--- src/rtl/thresholding_axilite_loader.sv ---
// thresholding_axilite_loader
//
// AXI-lite initiator that reloads the threshold memory of a thresholding
// kernel. A start pulse makes it consume C*(2^N-1) threshold words from an
// AXI stream. Each word becomes one AXI-lite write at its parameter address.
// With VERIFY set, each word is also read back and compared after the write.
//
// Ports
//   clk, rst              clock, synchronous active-high reset
//   start                 one-cycle pulse that begins a load (ignored while busy)
//   busy                  high while a load is in progress
//   done                  one-cycle pulse when the load completes
//   err_cnt               saturating count of bad responses and readback mismatches
//   s_axis_*              threshold word stream (value in tdata[WT-1:0])
//   m_axilite_AW*/W*/B*   write channels toward the kernel's config port
//   m_axilite_AR*/R*      read channels, used only when VERIFY is set
module thresholding_axilite_loader #(
  parameter int unsigned N        = 4,
  parameter int unsigned WT       = 8,
  parameter int unsigned C        = 1,
  parameter int unsigned in0_SDIM = 1,
  parameter int unsigned VERIFY   = 0,
  localparam int unsigned CF        = C / in0_SDIM,
  localparam int unsigned ADDR_BITS = $clog2(CF) + $clog2(in0_SDIM) + N + 2,
  localparam int unsigned TDW       = ((WT + 7) / 8) * 8
) (
  input  logic                 clk,
  input  logic                 rst,

  input  logic                 start,
  output logic                 busy,
  output logic                 done,
  output logic [15:0]          err_cnt,

  output logic                 s_axis_tready,
  input  logic                 s_axis_tvalid,
  input  logic [TDW-1:0]       s_axis_tdata,

  output logic                 m_axilite_AWVALID,
  input  logic                 m_axilite_AWREADY,
  output logic [ADDR_BITS-1:0] m_axilite_AWADDR,

  output logic                 m_axilite_WVALID,
  input  logic                 m_axilite_WREADY,
  output logic [31:0]          m_axilite_WDATA,
  output logic [3:0]           m_axilite_WSTRB,

  input  logic                 m_axilite_BVALID,
  output logic                 m_axilite_BREADY,
  input  logic [1:0]           m_axilite_BRESP,

  output logic                 m_axilite_ARVALID,
  input  logic                 m_axilite_ARREADY,
  output logic [ADDR_BITS-1:0] m_axilite_ARADDR,

  input  logic                 m_axilite_RVALID,
  output logic                 m_axilite_RREADY,
  input  logic [31:0]          m_axilite_RDATA,
  input  logic [1:0]           m_axilite_RRESP
);

  localparam int unsigned PE_BITS = $clog2(in0_SDIM);
  localparam int unsigned CF_BITS = $clog2(CF);
  // Counters keep at least one bit so degenerate dimensions stay legal.
  localparam int unsigned PE_W = (PE_BITS > 0) ? PE_BITS : 1;
  localparam int unsigned CF_W = (CF_BITS > 0) ? CF_BITS : 1;

  // Index 2^N-1 has no threshold, so t stops one short of all-ones.
  localparam logic [N-1:0]    T_LAST  = N'((2 ** N) - 2);
  localparam logic [PE_W-1:0] PE_LAST = PE_W'(in0_SDIM - 1);
  localparam logic [CF_W-1:0] CF_LAST = CF_W'(CF - 1);

  typedef enum logic [2:0] {
    StIdle,
    StFetch,
    StWr,
    StBrsp,
    StRd,
    StRrsp,
    StAdv,
    StDone
  } state_e;

  state_e                 state_q;
  logic                   busy_q;
  logic                   done_q;
  logic                   tready_q;
  logic                   awvalid_q;
  logic                   wvalid_q;
  logic                   bready_q;
  logic                   arvalid_q;
  logic                   rready_q;
  logic [ADDR_BITS-1:0]   addr_q;
  logic [WT-1:0]          data_q;
  logic [N-1:0]           t_q;
  logic [PE_W-1:0]        pe_q;
  logic [CF_W-1:0]        cf_q;
  logic [15:0]            err_q;

  logic [ADDR_BITS-1:0]   word_addr;
  logic                   last_word;
  logic                   aw_done;
  logic                   w_done;
  logic [15:0]            err_inc;

  // Byte address {cf, pe, t, 2'b00}, built by shifting so empty fields vanish.
  always_comb begin
    word_addr = ADDR_BITS'(t_q) << 2;
    word_addr = word_addr | (ADDR_BITS'(pe_q) << (N + 2));
    word_addr = word_addr | (ADDR_BITS'(cf_q) << (PE_BITS + N + 2));
  end

  assign last_word = (t_q == T_LAST) && (pe_q == PE_LAST) && (cf_q == CF_LAST);

  // A channel counts as done if it finished earlier or handshakes this cycle.
  assign aw_done = !awvalid_q || m_axilite_AWREADY;
  assign w_done  = !wvalid_q || m_axilite_WREADY;

  assign err_inc = (err_q == 16'hFFFF) ? err_q : err_q + 16'd1;

  always_ff @(posedge clk) begin
    if (rst) begin
      state_q   <= StIdle;
      busy_q    <= 1'b0;
      done_q    <= 1'b0;
      tready_q  <= 1'b0;
      awvalid_q <= 1'b0;
      wvalid_q  <= 1'b0;
      bready_q  <= 1'b0;
      arvalid_q <= 1'b0;
      rready_q  <= 1'b0;
      addr_q    <= '0;
      data_q    <= '0;
      t_q       <= '0;
      pe_q      <= '0;
      cf_q      <= '0;
      err_q     <= '0;
    end else begin
      done_q <= 1'b0;
      unique case (state_q)
        StIdle: begin
          if (start) begin
            t_q      <= '0;
            pe_q     <= '0;
            cf_q     <= '0;
            err_q    <= '0;
            busy_q   <= 1'b1;
            tready_q <= 1'b1;
            state_q  <= StFetch;
          end
        end

        StFetch: begin
          if (s_axis_tvalid) begin
            tready_q  <= 1'b0;
            addr_q    <= word_addr;
            data_q    <= s_axis_tdata[WT-1:0];
            awvalid_q <= 1'b1;
            wvalid_q  <= 1'b1;
            state_q   <= StWr;
          end
        end

        StWr: begin
          if (m_axilite_AWREADY) begin
            awvalid_q <= 1'b0;
          end
          if (m_axilite_WREADY) begin
            wvalid_q <= 1'b0;
          end
          if (aw_done && w_done) begin
            bready_q <= 1'b1;
            state_q  <= StBrsp;
          end
        end

        StBrsp: begin
          if (m_axilite_BVALID) begin
            bready_q <= 1'b0;
            if (m_axilite_BRESP != 2'b00) begin
              err_q <= err_inc;
            end
            if (VERIFY != 0) begin
              arvalid_q <= 1'b1;
              state_q   <= StRd;
            end else begin
              state_q <= StAdv;
            end
          end
        end

        StRd: begin
          if (m_axilite_ARREADY) begin
            arvalid_q <= 1'b0;
            rready_q  <= 1'b1;
            state_q   <= StRrsp;
          end
        end

        StRrsp: begin
          if (m_axilite_RVALID) begin
            rready_q <= 1'b0;
            // A bad response and a data mismatch on one beat count once.
            if ((m_axilite_RRESP != 2'b00) || (m_axilite_RDATA[WT-1:0] != data_q)) begin
              err_q <= err_inc;
            end
            state_q <= StAdv;
          end
        end

        StAdv: begin
          if (last_word) begin
            done_q  <= 1'b1;
            busy_q  <= 1'b0;
            state_q <= StDone;
          end else begin
            if (t_q == T_LAST) begin
              t_q <= '0;
              if (pe_q == PE_LAST) begin
                pe_q <= '0;
                cf_q <= cf_q + CF_W'(1);
              end else begin
                pe_q <= pe_q + PE_W'(1);
              end
            end else begin
              t_q <= t_q + N'(1);
            end
            tready_q <= 1'b1;
            state_q  <= StFetch;
          end
        end

        StDone: begin
          state_q <= StIdle;
        end

        default: begin
          state_q <= StIdle;
        end
      endcase
    end
  end

  assign busy              = busy_q;
  assign done              = done_q;
  assign err_cnt           = err_q;
  assign s_axis_tready     = tready_q;
  assign m_axilite_AWVALID = awvalid_q;
  assign m_axilite_AWADDR  = addr_q;
  assign m_axilite_WVALID  = wvalid_q;
  assign m_axilite_WDATA   = 32'(data_q);
  assign m_axilite_WSTRB   = 4'hF;
  assign m_axilite_BREADY  = bready_q;
  assign m_axilite_ARVALID = arvalid_q;
  assign m_axilite_ARADDR  = (VERIFY != 0) ? addr_q : '0;
  assign m_axilite_RREADY  = rready_q;

  // Only the low WT bits of the stream and read data carry meaning.
  logic unused_bits;
  assign unused_bits = ^{s_axis_tdata, m_axilite_RDATA};

endmodule

--- config.mk ---
export PLATFORM = ihp-sg13g2
export DESIGN_NAME = thresholding_axilite_loader
export DESIGN_NICKNAME = d
export VERILOG_FILES = /design/src/rtl/thresholding_axilite_loader.sv
export SDC_FILE = /design/constraint.sdc
export NUM_CORES = 1
export LEC_CHECK = 0
export BUFFER_PORTS_ARGS = -buffer_cell sg13g2_buf_2
export CAP_MARGIN = 10
export CORE_ASPECT_RATIO = 1.5
export CORE_MARGIN = 20
export CORE_UTILIZATION = 53
export CTS_CLUSTER_DIAMETER = 30
export DETAILED_ROUTE_END_ITERATION = 12
export HOLD_SLACK_MARGIN = 0.1
export PLACE_DENSITY = 0.88
export SLEW_MARGIN = 30
export SYNTH_ARGS = -nofsm -noshare
export SYNTH_HDL_FRONTEND = slang
export SYNTH_SLANG_ARGS = --single-unit
--- constraint.sdc ---
create_clock -name clk -period 3.55 [get_ports clk]
set_input_delay 0.355 -clock clk [delete_from_list [all_inputs] [get_ports clk]]
set_output_delay 0.355 -clock clk [all_outputs]
set_load 0.01 [all_outputs]
Yosys cells after proc, flatten, opt, wreduce, memory -nomap -nowiden
Index checks and enable logic that the tools add are counted.
{ "op_classes": {"addsub": 4, "eq_ne": 24, "n_mux": 46, "bitwise": 3, "n_reduce_logical": 30} }
{ "ops": {"columns": ["op", "count"], "rows": [
  ["$mux 16", 6],
  ["$pmux 16 s3", 1],
  ["$ne 2x2->1 const B", 14],
  ["$pmux 3 s8", 1],
  ["$mux 3", 7],
  ["$mux 1", 19],
  ["$reduce_and 3->1", 6],
  ["$add 16x1->16 const B", 1],
  ["$eq 16x16->1 const B", 1],
  ["$pmux 1 s2", 7],
  ["$eq 3x3->1 const B", 4],
  ["$mux 4", 3],
  ["$reduce_and 6->1", 2],
  ["$reduce_bool 2->1", 6],
  ["$ne 8x8->1", 1],
  ["$pmux 4 s2", 1],
  ["$reduce_and 4->1", 2],
  ["$eq 3x2->1 const B", 2],
  ["$reduce_bool 3->1", 2],
  ["$reduce_and 5->1", 1],
  ["$add 4x1->4 const B", 1],
  ["$eq 4x4->1 const B", 1],
  ["$eq 3x1->1 const B", 1],
  ["$logic_and 1x1->1", 3],
  ["8 further kinds", 14]
]} }
{ "totals": {"reg_bits": 44, "in_bits": 53, "output_inout_bits": 72, "wordCells": 121} }

Longest topological paths before layout
Gate-level depths: netlist (run 1).
{ "logic_depth": {"depth_word": 5, "mapped_depth": 8, "ltp_nobuf": 6} }

Least setup slack after synthesis (run 1)
Ideal clock, no wire load.
{ "synth_timing": {"path_type": "reg-to-reg", "startpoint": "register err_q[0], in the netlist err_cnt[0]", "endpoint": "register err_q[14], in the netlist err_cnt[14]", "setup_time_ps": 123, "arrival_ps": 1219, "required_ps": 3427, "path_slack_ps": 2208, "path_stages_with_launch": 7, "path_buffers": 0, "synth_period_minus_slack_ps": 1342, "path_cell_list": "dfrbpq_1 -> nand4_1 -> nor4_2 -> and3_1 -> and2_1 -> and4_1 -> nor3_1"} }
{ "synth_between": {"elab_chain_cells": 5, "word_cells_on_any_way": 8, "cone_classes": "1 x add/sub; 1 x eq/ne; 6 x mux"} }
{ "synth_rtl": {"columns": ["element", "line", "text"], "rows": [
  ["start: declaration", "98", "logic [15:0] err_q;"],
  ["start signal: assignment", "181", "err_q <= err_inc;"],
  ["start signal: assignment", "205", "err_q <= err_inc;"],
  ["$add 16x1->16 / $eq 16x16->1 (equally long branches)", "119", "assign err_inc = (err_q == 16'hFFFF) ? err_q : err_q + 16'd1;"],
  ["$mux 16 (*)", "119", null],
  ["$mux 16, on equally long branches", "204, 180", null],
  ["$mux 16, on equally long branches", "201, 178", null],
  ["$pmux 16 s3 (*)", "140", "unique case (state_q)"]
]} }
Every way passes the cells marked *; elsewhere a longest branch is shown, timed or not. The select of a mux whose other input is x is not followed.
A chain may end at the register's enable or synchronous reset.

Final worst setup path (run 1)
{ "layout_timing": {"startpoint": "register err_q[1], in the netlist err_cnt[1]", "endpoint": "register err_q[9], in the netlist err_cnt[9]"} }
Same word-level chain as after synthesis.

==> results of run 1 <==
-- routing by layer --
layer | global-route usage, % | share of wire, %
Metal5 | 0 | 0.064
Metal4 | 0 | 1.6
Metal3 | 9.704 | 39
Metal2 | 21.51 | 59
-- worst min-delay path, delay by kind of cell --
kind	cells	cell delay, ns
compound gates	1	0.05
buf+inv	1	0.06
simple gates	1	0.03
-- metrics by stage --
step	cell area (sq um)	utilization [%]	hold WS [ns]	total power, mW	setup WS (ns)
3_3_place_gp	5445	65.91	0.2822	0.7962	1.979
5_1_grt	5603	67.82	0.2674	1.041	1.796
4_1_cts	5603	67.82	0.2825	1.004	1.930
6_report	5603	67.82	0.2921	1.001	1.909
2_1_floorplan	5155	-	0.2638	0.7704	2.208
3_5_place_dp	5445	65.91	0.2891	0.7991	1.956
-- cells in the mapped netlist (all sizes together), types with 2 or more instances --
master	count
and3	4
nor2b	6
nand2	47
a21o	11
nor3	7
a221oi	2
nor4	2
a22oi	7
or2	9
o21ai	10
nand4	11
nand3	8
nand2b	10
xnor2	9
inv	12
nor2	14
a21oi	39
and2	6
buf	49
or4	3
dfrbpq	43
-- flip-flops by register name, indices dropped and copies added (netlist names) --
register	cells
m_axilite_WVALID	1
s_axis_tready	1
m_axilite_BREADY	1
m_axilite_AWADDR	4
busy	1
cf_q	1
m_axilite_RREADY	1
t_q	4
err_cnt	16
m_axilite_AWVALID	1
done	1
data_q	8
state_q	3
-- path summary, 6_finish.rpt --
| kind | slack, ns | startpoint | endpoint |
|---|---|---|---|
| worst min-delay path | 0.29 | s_axis_tdata[3] | data_q[3]$_SDFFE_PP0P_ |
| worst max register to register | 1.91 | err_cnt[1]$_SDFFE_PP0P_ | err_cnt[9]$_SDFFE_PP0P_ |
| worst max-delay path | 1.91 | err_cnt[1]$_SDFFE_PP0P_ | err_cnt[9]$_SDFFE_PP0P_ |
| worst min register to register | 0.30 | cf_q$_SDFFE_PP0P_ | cf_q$_SDFFE_PP0P_ |
-- power by group --
group / total (mW) / internal [mW] / switching [mW]
logic: 0.111 / 0.0423 / 0.0687
registers: 0.683 / 0.674 / 0.00807
clock network: 0.207 / 0.0973 / 0.110
total: 1.00 / 0.814 / 0.186
-- cells by family after synthesis --
group | after synthesis | synth area share (%)
multiplexers | 2 | 1.226
AND/OR/NAND/NOR | 129 | 24.79
XOR/XNOR | 10 | 3.163
other | 2 | 0.3163
AO/OA/AOI/OAI | 69 | 15.14
buffers and inverters | 61 | 9.451
flip-flops | 43 | 45.91
-- cell type report --
| cell class | count | share of cell area (%) |
|---|---|---|
| multi-input combinational | 210 | 36.30 |
| tie | 80 | 10.36 |
| clock buffer | 9 | 2.332 |
| sequential | 43 | 37.60 |
| inverter | 12 | 1.166 |
| timing repair buffer | 75 | 11.76 |
| clock inverter | 5 | 0.4858 |
-- cells in the final DEF, fill, tap and decap left out, drive strengths merged --
cell | Yosys | routed
a21o | 11 | 11
a21oi | 39 | 39
a221oi | 2 | 2
a22oi | 7 | 7
and2 | 6 | 6
and3 | 4 | 4
and4 | 1 | 1
buf | 49 | 84
dfrbpq | 43 | 43
inv | 12 | 17
mux2 | 1 | 1
mux4 | 1 | 1
nand2 | 47 | 47
nand2b | 10 | 10
nand3 | 8 | 8
nand3b | 1 | 1
nand4 | 11 | 11
nor2 | 14 | 14
nor2b | 6 | 6
nor3 | 7 | 7
nor4 | 2 | 2
o21ai | 10 | 10
or2 | 9 | 9
or4 | 3 | 3
tiehi | 1 | 47
tielo | 1 | 33
xnor2 | 9 | 9
xor2 | 1 | 1
==> qor.csv, run 1 <==
metric,value,unit
Mapped Cells,316,
ys flop type,dfrbpq_1,
Final Hold Vio Count,0,
Crit Path Max Fanout,7,
Worst Hold Class,input port to register,
clock-pin slew on the worst setup and hold paths,0.05,ns
Skew-Pair Late Insertion Delay,0.23,ns
Max Cap Viol,0,
Setup TNS,0,ns
total core area,8261,sq um
largest net degree at the start of global routing,9,
Residual DRC,0,
initial antenna violation count,0,
# setup viols final,0,
Crit path required time,3.66,ns
Vias,2203,
total CTS buffers,9,
num rows,29,
GRT overflow,0,
routed wl Metal3,3.647,mm
overall routed net length,9.403,mm
Die ar.,17850,sq um
CP cell instances,"nand4_1, nor4_2, a22oi_1, a21oi_2, buf_1, a21o_1",
critical path depth,6,
Worst setup SP type,register,
R2R cell count,6,
achievable clock frequency,0.6095,GHz
Slowest cell on crit path,nor4_2,
mapped cell area,4589,sq um
Syn Area/Cell,14.52,sq um
first-pass GRT wire length,14.37,mm
first drt pass iteration count,4,
tap cells,0,
Post-CTS Repair Setup Buffers,0,
Die W,116.0,um
Cells after DPL,420,
"Seq/Total Area, Yosys",45.91,%
Worst Tran Pin Value,0.3223,ns
fin crit share,46.22,%
Setup Skew,0.009046,ns
final cell count without fillers,434,
Worst Path Buf+Inv,1,
I/O Pins,125,
P&R area growth vs syn,22.10,%
status,"finished, final reports clean",
Metal4 wire len,154,um
global placer's final weighted congestion,0.5679,
clk sink count,43,
sequential cell area,2107,sq um
total global-route track usage,7.388,%
IO buf count,63,
Synth cell types,33,
Leak Pwr,180.9,nW
Crit path largest cell delay,0.33,ns
# hold bufs at CTS,0,
Metal2 Routed Length,5.594,mm
dominant cell type by area after synthesis,dfrbpq_1,
Iteration-0 DRC Markers,135,
initial core utilization,55.55,%
top-area cell type share of the netlist area,45.91,%
critical path class,register to register,
Layout Nets,484,
number of global-route vias before repair,2142,
maximum VDD drop,1.385,mV
pins over their fanout limit,0,
multi-input logic area,2034,sq um
DR WL/cell,21.67,um
RSZ-0062 raised after global routing,false,
power per cell area,178.6,nW/um^2
htree depth,3,
crit path capture type,register,
Seq cells post-synth,43,
CTS Buffer Depth,2,
Detail Placement HPWL,7.822,mm
hold path depth,3,
Worst slew margin,87.15,%
Final Max Slew Viols,0,
Synthesis Warnings,1,
crit path DAT,1.75,ns
cell family with most CP delay,simple AND/OR/NAND/NOR gates,
Vias/cell,5.076,
Routed Antenna Nets,0,
clock tree root driver cell,buf_4,
share of cells above drive strength 1,17.51,%
clock tree from TritonCTS,built,
diode count,0,
filler cell count,449,
post_cts resized,0,
min cycle time layout,1.641,ns
Die Y,154.0,um
synth top area cells,"dfrbpq_1, a21oi_1, nand2_1, buf_1, a21o_1",
Note: power is estimated with default switching activity, not from simulation.
==> inputs of run 2 (changes only) <==
--- a/config.mk
+++ b/config.mk
@@ -9,11 +9,11 @@
 export CAP_MARGIN = 10
 export CORE_ASPECT_RATIO = 1.5
 export CORE_MARGIN = 20
-export CORE_UTILIZATION = 53
+export CORE_UTILIZATION = 44
 export CTS_CLUSTER_DIAMETER = 30
 export DETAILED_ROUTE_END_ITERATION = 12
 export HOLD_SLACK_MARGIN = 0.1
-export PLACE_DENSITY = 0.88
+export PLACE_DENSITY = 0.77
 export SLEW_MARGIN = 30
 export SYNTH_ARGS = -nofsm -noshare
 export SYNTH_HDL_FRONTEND = slang
==> constraint.sdc (replaced) <==
create_clock -name clk -period 1.5 [get_ports clk]
set_input_delay 0.15 -clock clk [delete_from_list [all_inputs] [get_ports clk]]
set_output_delay 0.15 -clock clk [all_outputs]
set_load 0.01 [all_outputs]
==> run 2 against run 1 <==
Net effect:
- worst setup slack got worse by 1.8 ns
- clock skew fell by 0.0041 ns
- critical endpoint is now err_cnt[14]$_SDFFE_PP0P_
- clock-buffer cell count did not move
- combinational power increased to 2.6 times the previous value
- critical path type unchanged
- sequential power rose by 140%
- die area grew 14%
- first-iteration DRC count increased by 8.1%
- utilization fell by 9.9 points
- maximum frequency grew 17%
- flip-flop and latch count unchanged
- wire length rose by 4.0%
==> qor.csv, run 2 (synthesized netlist as in run 1, its figures left out) <==
metric,value,unit,change
Setup Skew,0.004923,ns,-0.004123 ns
Crit path required time,1.61,ns,-2.05 ns
critical path class,register to register,,
Placed Area,5534,sq um,+1.6%
minimum hold slack,0.1266,ns,-0.1655 ns
Final Hold Vio Count,0,,unchanged
post_cts resized,0,,unchanged
status,"finished, final reports clean",,
total core area,10040,sq um,+22%
overall routed net length,9.781,mm,+4.0%
Layout Nets,504,,+4.1%
Largest register FFs,16,,unchanged
most frequent cells in the layout,"buf_2, nand2_1, tiehi",,
Post-CTS Repair Setup Buffers,0,,unchanged
num rows,32,,+10%
RSZ-0062 raised after global routing,false,,
maximum VDD drop,3.451,mV,+150%
first-pass GRT wire length,14.85,mm,+3.3%
Final Max Slew Viols,0,,unchanged
fin crit share,93.49,%,+47 points
total global-route track usage,6.759,%,-0.63 points
total CTS buffers,9,,unchanged
Setup TNS,0,ns,unchanged
clock tree root driver cell,buf_4,,
Crit path largest cell delay,0.29,ns,-0.04 ns
achievable clock frequency,0.7131,GHz,+17%
# hold bufs at CTS,8,,+8
Metal2 Routed Length,5.573,mm,-0.38%
P&R area growth vs syn,26.89,%,
Routed Antenna Nets,0,,unchanged
crit path capture type,register,,
crit path DAT,1.52,ns,-0.23 ns
htree depth,3,,unchanged
tap cells,0,,unchanged
global placer's final weighted congestion,0.5323,,-6.3%
Residual DRC,0,,unchanged
largest net degree at the start of global routing,9,,unchanged
number of global-route vias before repair,2253,,+5.2%
Worst setup SP type,register,,
final design area excluding fillers,5822,sq um,+3.9%
share of cells above drive strength 1,16.96,%,-0.55 points
DR WL/cell,21.54,um,-0.56%
I/O Pins,125,,unchanged
Die Y,165.1,um,+7.2%
Die W,123.4,um,+6.4%
Iteration-0 DRC Markers,146,,+8.1%
Die ar.,20370,sq um,+14%
GRT overflow,0,,unchanged
Worst Hold Class,input port to register,,
Slowest cell on crit path,nor4_2,,
min cycle time layout,1.402,ns,-0.2383 ns
Worst slew margin,89.95,%,+2.8 points
CP cell instances,"nand4_1, nor4_2, and3_1, and2_1, and4_1, nor3_1",,
Max Cap Viol,0,,unchanged
IO buf count,63,,unchanged
Skew-Pair Late Insertion Delay,0.23,ns,about the same
Metal4 wire len,233,um,+51%
Vias/cell,5.040,,-0.72%
# setup viols final,0,,unchanged
first drt pass iteration count,4,,unchanged
Crit Path Max Fanout,7,,unchanged
Worst Tran Pin Value,0.2520,ns,-0.07028 ns
routed wl Metal3,3.974,mm,+9.0%
CTS Buffer Depth,2,,unchanged
"most common cell after layout, fill and taps aside",buf_2,,
initial core utilization,45.68,%,-9.9 points
Vias,2288,,+3.9%
Detail Placement HPWL,7.957,mm,+1.7%
clock tree from TritonCTS,built,,
pins over their fanout limit,0,,unchanged
initial antenna violation count,0,,unchanged
power per cell area,412.7,nW/um^2,+130%
clock-pin slew on the worst setup and hold paths,0.05,ns,about the same
Leak Pwr,279.3,nW,+54%
diode count,0,,unchanged
clk sink count,43,,unchanged
## run 2: cell types whose count changed in the layout (fill, tap and decap cells not counted), sizes merged
cell         delta
buf            +12
dlygate4sd3     +8
## run 2: path summary, 6_finish.rpt
path	to	slack, ns	cells after the start	start
hold / removal	state_q[2]$_SDFFE_PP0P_	0.13	3	m_axilite_BVALID
setup / recovery	err_cnt[14]$_SDFFE_PP0P_	0.1	6	err_cnt[1]$_SDFFE_PP0P_
setup reg to reg	err_cnt[14]$_SDFFE_PP0P_	0.1	6	err_cnt[1]$_SDFFE_PP0P_
hold reg to reg	cf_q$_SDFFE_PP0P_	0.31	2	cf_q$_SDFFE_PP0P_
## run 2: layer usage
metal	up-vias	track usage (%)	share of wire, %
Metal1	1270	-	-
Metal2	975	19.39	57
Metal3	43	9.165	41
Metal4	0	0	2.4
Metal5	-	0	0
## run 2: worst max-delay path, delay by kind of cell, from the launching register on
family / cells / cell delay (ns)
flip-flops: 1 / 0.26
AND/OR/NAND/NOR: 6 / 1.03
## run 2: final cells by class
type / count / area, sq um
fillers: 597 / 4222
repair buffers: 95 / 878.2
clock inverters: 5 / 27.22
flip-flops and latches: 43 / 2107
inverters: 12 / 65.32
clock buffers: 9 / 130.6
tie cells: 80 / 580.6
multi-input cells: 210 / 2034
## run 2: stage by stage
step	utilization (%)	setup slack [ns]	total power, mW	cells
global placement	55.09	0.1695	1.897	432
global route	57.97	0.01170	2.501	454
floorplan	-	0.1577	1.823	394
CTS	57.97	0.1142	2.420	454
finish	57.97	0.09770	2.403	454
detailed placement	55.09	0.1322	1.903	432
## run 2: report_power, final
part / switching, mW / internal (mW)
registers: 0.0168 / 1.60
logic: 0.171 / 0.119
clock network: 0.269 / 0.230
==> inputs of run 3 (changes only) <==
--- a/config.mk
+++ b/config.mk
@@ -7,14 +7,13 @@
 export LEC_CHECK = 0
 export BUFFER_PORTS_ARGS = -buffer_cell sg13g2_buf_2
 export CAP_MARGIN = 10
-export CORE_ASPECT_RATIO = 1.5
+export CORE_ASPECT_RATIO = 1.4
 export CORE_MARGIN = 20
 export CORE_UTILIZATION = 44
 export CTS_CLUSTER_DIAMETER = 30
 export DETAILED_ROUTE_END_ITERATION = 12
 export HOLD_SLACK_MARGIN = 0.1
-export PLACE_DENSITY = 0.77
-export SLEW_MARGIN = 30
+export PLACE_DENSITY_LB_ADDON = 0.1
 export SYNTH_ARGS = -nofsm -noshare
 export SYNTH_HDL_FRONTEND = slang
 export SYNTH_SLANG_ARGS = --single-unit
==> run 3 against run 2 <==
Net effect:
- clock power decreased by 1%
- worst setup slack better by 0.049 ns
- sequential power barely moved
- cell count fell by 0.66%
- sequential share of layout area grew 0.079 points
- clock-buffer cell count unchanged
- maximum frequency is 3.6% higher
- critical path depth did not move
- critical endpoint is now err_cnt[6]$_SDFFE_PP0P_
==> qor.csv, run 3 (synthesized netlist as in run 1, its figures left out) <==
metric,value,unit,change
initial core utilization,45.58,%,-0.11 points
num rows,31,,-3.1%
Final Hold Vio Count,0,,unchanged
Setup TNS,0,ns,unchanged
Die Y,160.8,um,-2.6%
cell family with most CP delay,compound AO/OA/AOI/OAI gates,,
Iteration-0 DRC Markers,129,,-12%
final design area excluding fillers,5810,sq um,-0.22%
total core area,10070,sq um,+0.23%
first-pass GRT wire length,14.87,mm,+0.15%
Crit path largest cell delay,0.26,ns,-0.03 ns
Max Cap Viol,0,,unchanged
Largest register FFs,16,,unchanged
number of global-route vias before repair,2268,,+0.67%
Detail Placement HPWL,7.809,mm,-1.9%
most frequent cells in the layout,"buf_2, nand2_1, tiehi",,
diode count,0,,unchanged
Cells after DPL,428,,-0.93%
I/O Pins,125,,unchanged
min cycle time layout,1.353,ns,-0.04908 ns
total CTS buffers,9,,unchanged
Worst Path Buf+Inv,1,,+1
clock tree root driver cell,buf_4,,
Routed Antenna Nets,0,,unchanged
Layout Nets,501,,-0.60%
power per cell area,411.6,nW/um^2,-0.28%
tap cells,0,,unchanged
part of the power in registers,67.6,%,+0.5 points
clock tree from TritonCTS,built,,
share of cells above drive strength 1,17.07,%,+0.11 points
Die ar.,20310,sq um,-0.26%
clock-pin slew on the worst setup and hold paths,0.05,ns,about the same
Residual DRC,0,,unchanged
crit path capture type,register,,
pins over their fanout limit,0,,unchanged
initial antenna violation count,0,,unchanged
fin crit share,90.21,%,-3.3 points
global placer's final weighted congestion,0.5378,,+1.0%
clock network fraction of design power,20.6,%,-0.2 points
largest net degree at the start of global routing,9,,unchanged
crit path DAT,1.47,ns,-0.05 ns
critical path class,register to register,,
Skew-Pair Late Insertion Delay,0.23,ns,about the same
Crit Path Max Fanout,7,,unchanged
P&R area growth vs syn,26.61,%,
Leak Pwr,284.8,nW,+2.0%
htree depth,3,,unchanged
Worst Hold Class,input port to register,,
Worst slew margin,90.35,%,+0.40 points
DR WL/cell,21.51,um,-0.17%
"most common cell after layout, fill and taps aside",buf_2,,
CP cell instances,"nand4_1, nor4_2, a22oi_1, a21oi_2, buf_2, a21o_1",,
achievable clock frequency,0.7390,GHz,+3.6%
clk sink count,43,,unchanged
Setup Skew,0.004979,ns,+0.00005571 ns
maximum VDD drop,6.872,mV,+99%
internal power,1.942,mW,-0.15%
Final Max Slew Viols,0,,unchanged
CTS Buffer Depth,2,,unchanged
Worst Tran Pin Value,0.2421,ns,-0.009931 ns
Vias,2240,,-2.1%
Slowest cell on crit path,nor4_2,,
RSZ-0062 raised after global routing,false,,
IO buf count,63,,unchanged
Placed Area,5505,sq um,-0.52%
Die W,126.3,um,+2.4%
final cell count without fillers,451,,-0.66%
filler cell count,585,,-2.0%
# setup viols final,0,,unchanged
first drt pass iteration count,4,,unchanged
Crit path required time,1.62,ns,about the same
post_cts resized,0,,unchanged
status,"finished, final reports clean",,
Worst setup SP type,register,,
Comb pwr share,11.8,%,-0.3 points
P_sw,0.4483,mW,-2.0%
overall routed net length,9.700,mm,-0.83%
sw frac,18.75,%,-0.28 points
GRT overflow,0,,unchanged
total global-route track usage,6.706,%,-0.053 points
Vias/cell,4.967,,-1.4%
run 3: repair_timing:
action / CTS / global route
setup buffers: 0 / 0
endpoints found under the hold margin: 9 / 0
setup endpoints to repair: 0 / 8
hold buffers: 9 / 0
run 3: worst paths after layout:
path	startpoint	to	slack (ns)	depth (start not counted)
setup / recovery	err_cnt[7]$_SDFFE_PP0P_	err_cnt[6]$_SDFFE_PP0P_	0.15	6
hold / removal	m_axilite_BVALID	state_q[2]$_SDFFE_PP0P_	0.13	3
setup reg to reg	err_cnt[7]$_SDFFE_PP0P_	err_cnt[6]$_SDFFE_PP0P_	0.15	6
hold reg to reg	m_axilite_AWADDR[3]$_SDFFE_PP0P_	m_axilite_AWADDR[3]$_SDFFE_PP0P_	0.30	2
run 3: area by class of cell:
| class | instances | area (sq um) | share of cell area, % |
|---|---|---|---|
| inverter | 12 | 65.32 | 1.124 |
| timing repair buffer | 92 | 865.5 | 14.90 |
| sequential | 43 | 2107 | 36.26 |
| clock inverter | 5 | 27.22 | 0.4685 |
| multi-input combinational | 210 | 2034 | 35.01 |
| clock buffer | 9 | 130.6 | 2.249 |
| tie | 80 | 580.6 | 9.994 |
run 3: worst register-to-register path, stage by stage, from the launching register on:
cell and delay, ns:
dfrbpq_1 0.25, nand4_1 0.16, nor4_2 0.26, a22oi_1 0.15, a21oi_2 0.17, buf_2 0.14, a21o_1 0.11
run 3: routing by layer:
metal	vias to the layer above	GRT usage, %	wire (um)
Metal5	-	0	6
Metal4	2	0	91
Metal3	19	9.251	3915
Metal2	958	18.73	5686
Metal1	1261	-	-
run 3: power groups by stage:
stage | Combinational [mW] | Clock [mW] | Sequential (mW)
global route | 0.315 | 0.558 | 1.62
floorplan | 0.185 | 0 | 1.64
CTS | 0.275 | 0.513 | 1.62
finish | 0.281 | 0.493 | 1.62
detailed placement | 0.260 | 0 | 1.64
global placement | 0.257 | 0 | 1.64
run 3: per-stage QoR:
step | total power [mW] | setup WS (ns) | util, % | hold slack (ns)
2_1_floorplan | 1.823 | 0.1577 | - | 0.2558
3_3_place_gp | 1.895 | 0.1121 | 54.68 | 0.2838
3_5_place_dp | 1.899 | 0.1188 | 54.68 | 0.2920
4_1_cts | 2.405 | 0.09939 | 57.70 | 0.1234
5_1_grt | 2.490 | 0.01286 | 57.70 | 0.1324
6_report | 2.391 | 0.1468 | 57.70 | 0.1317
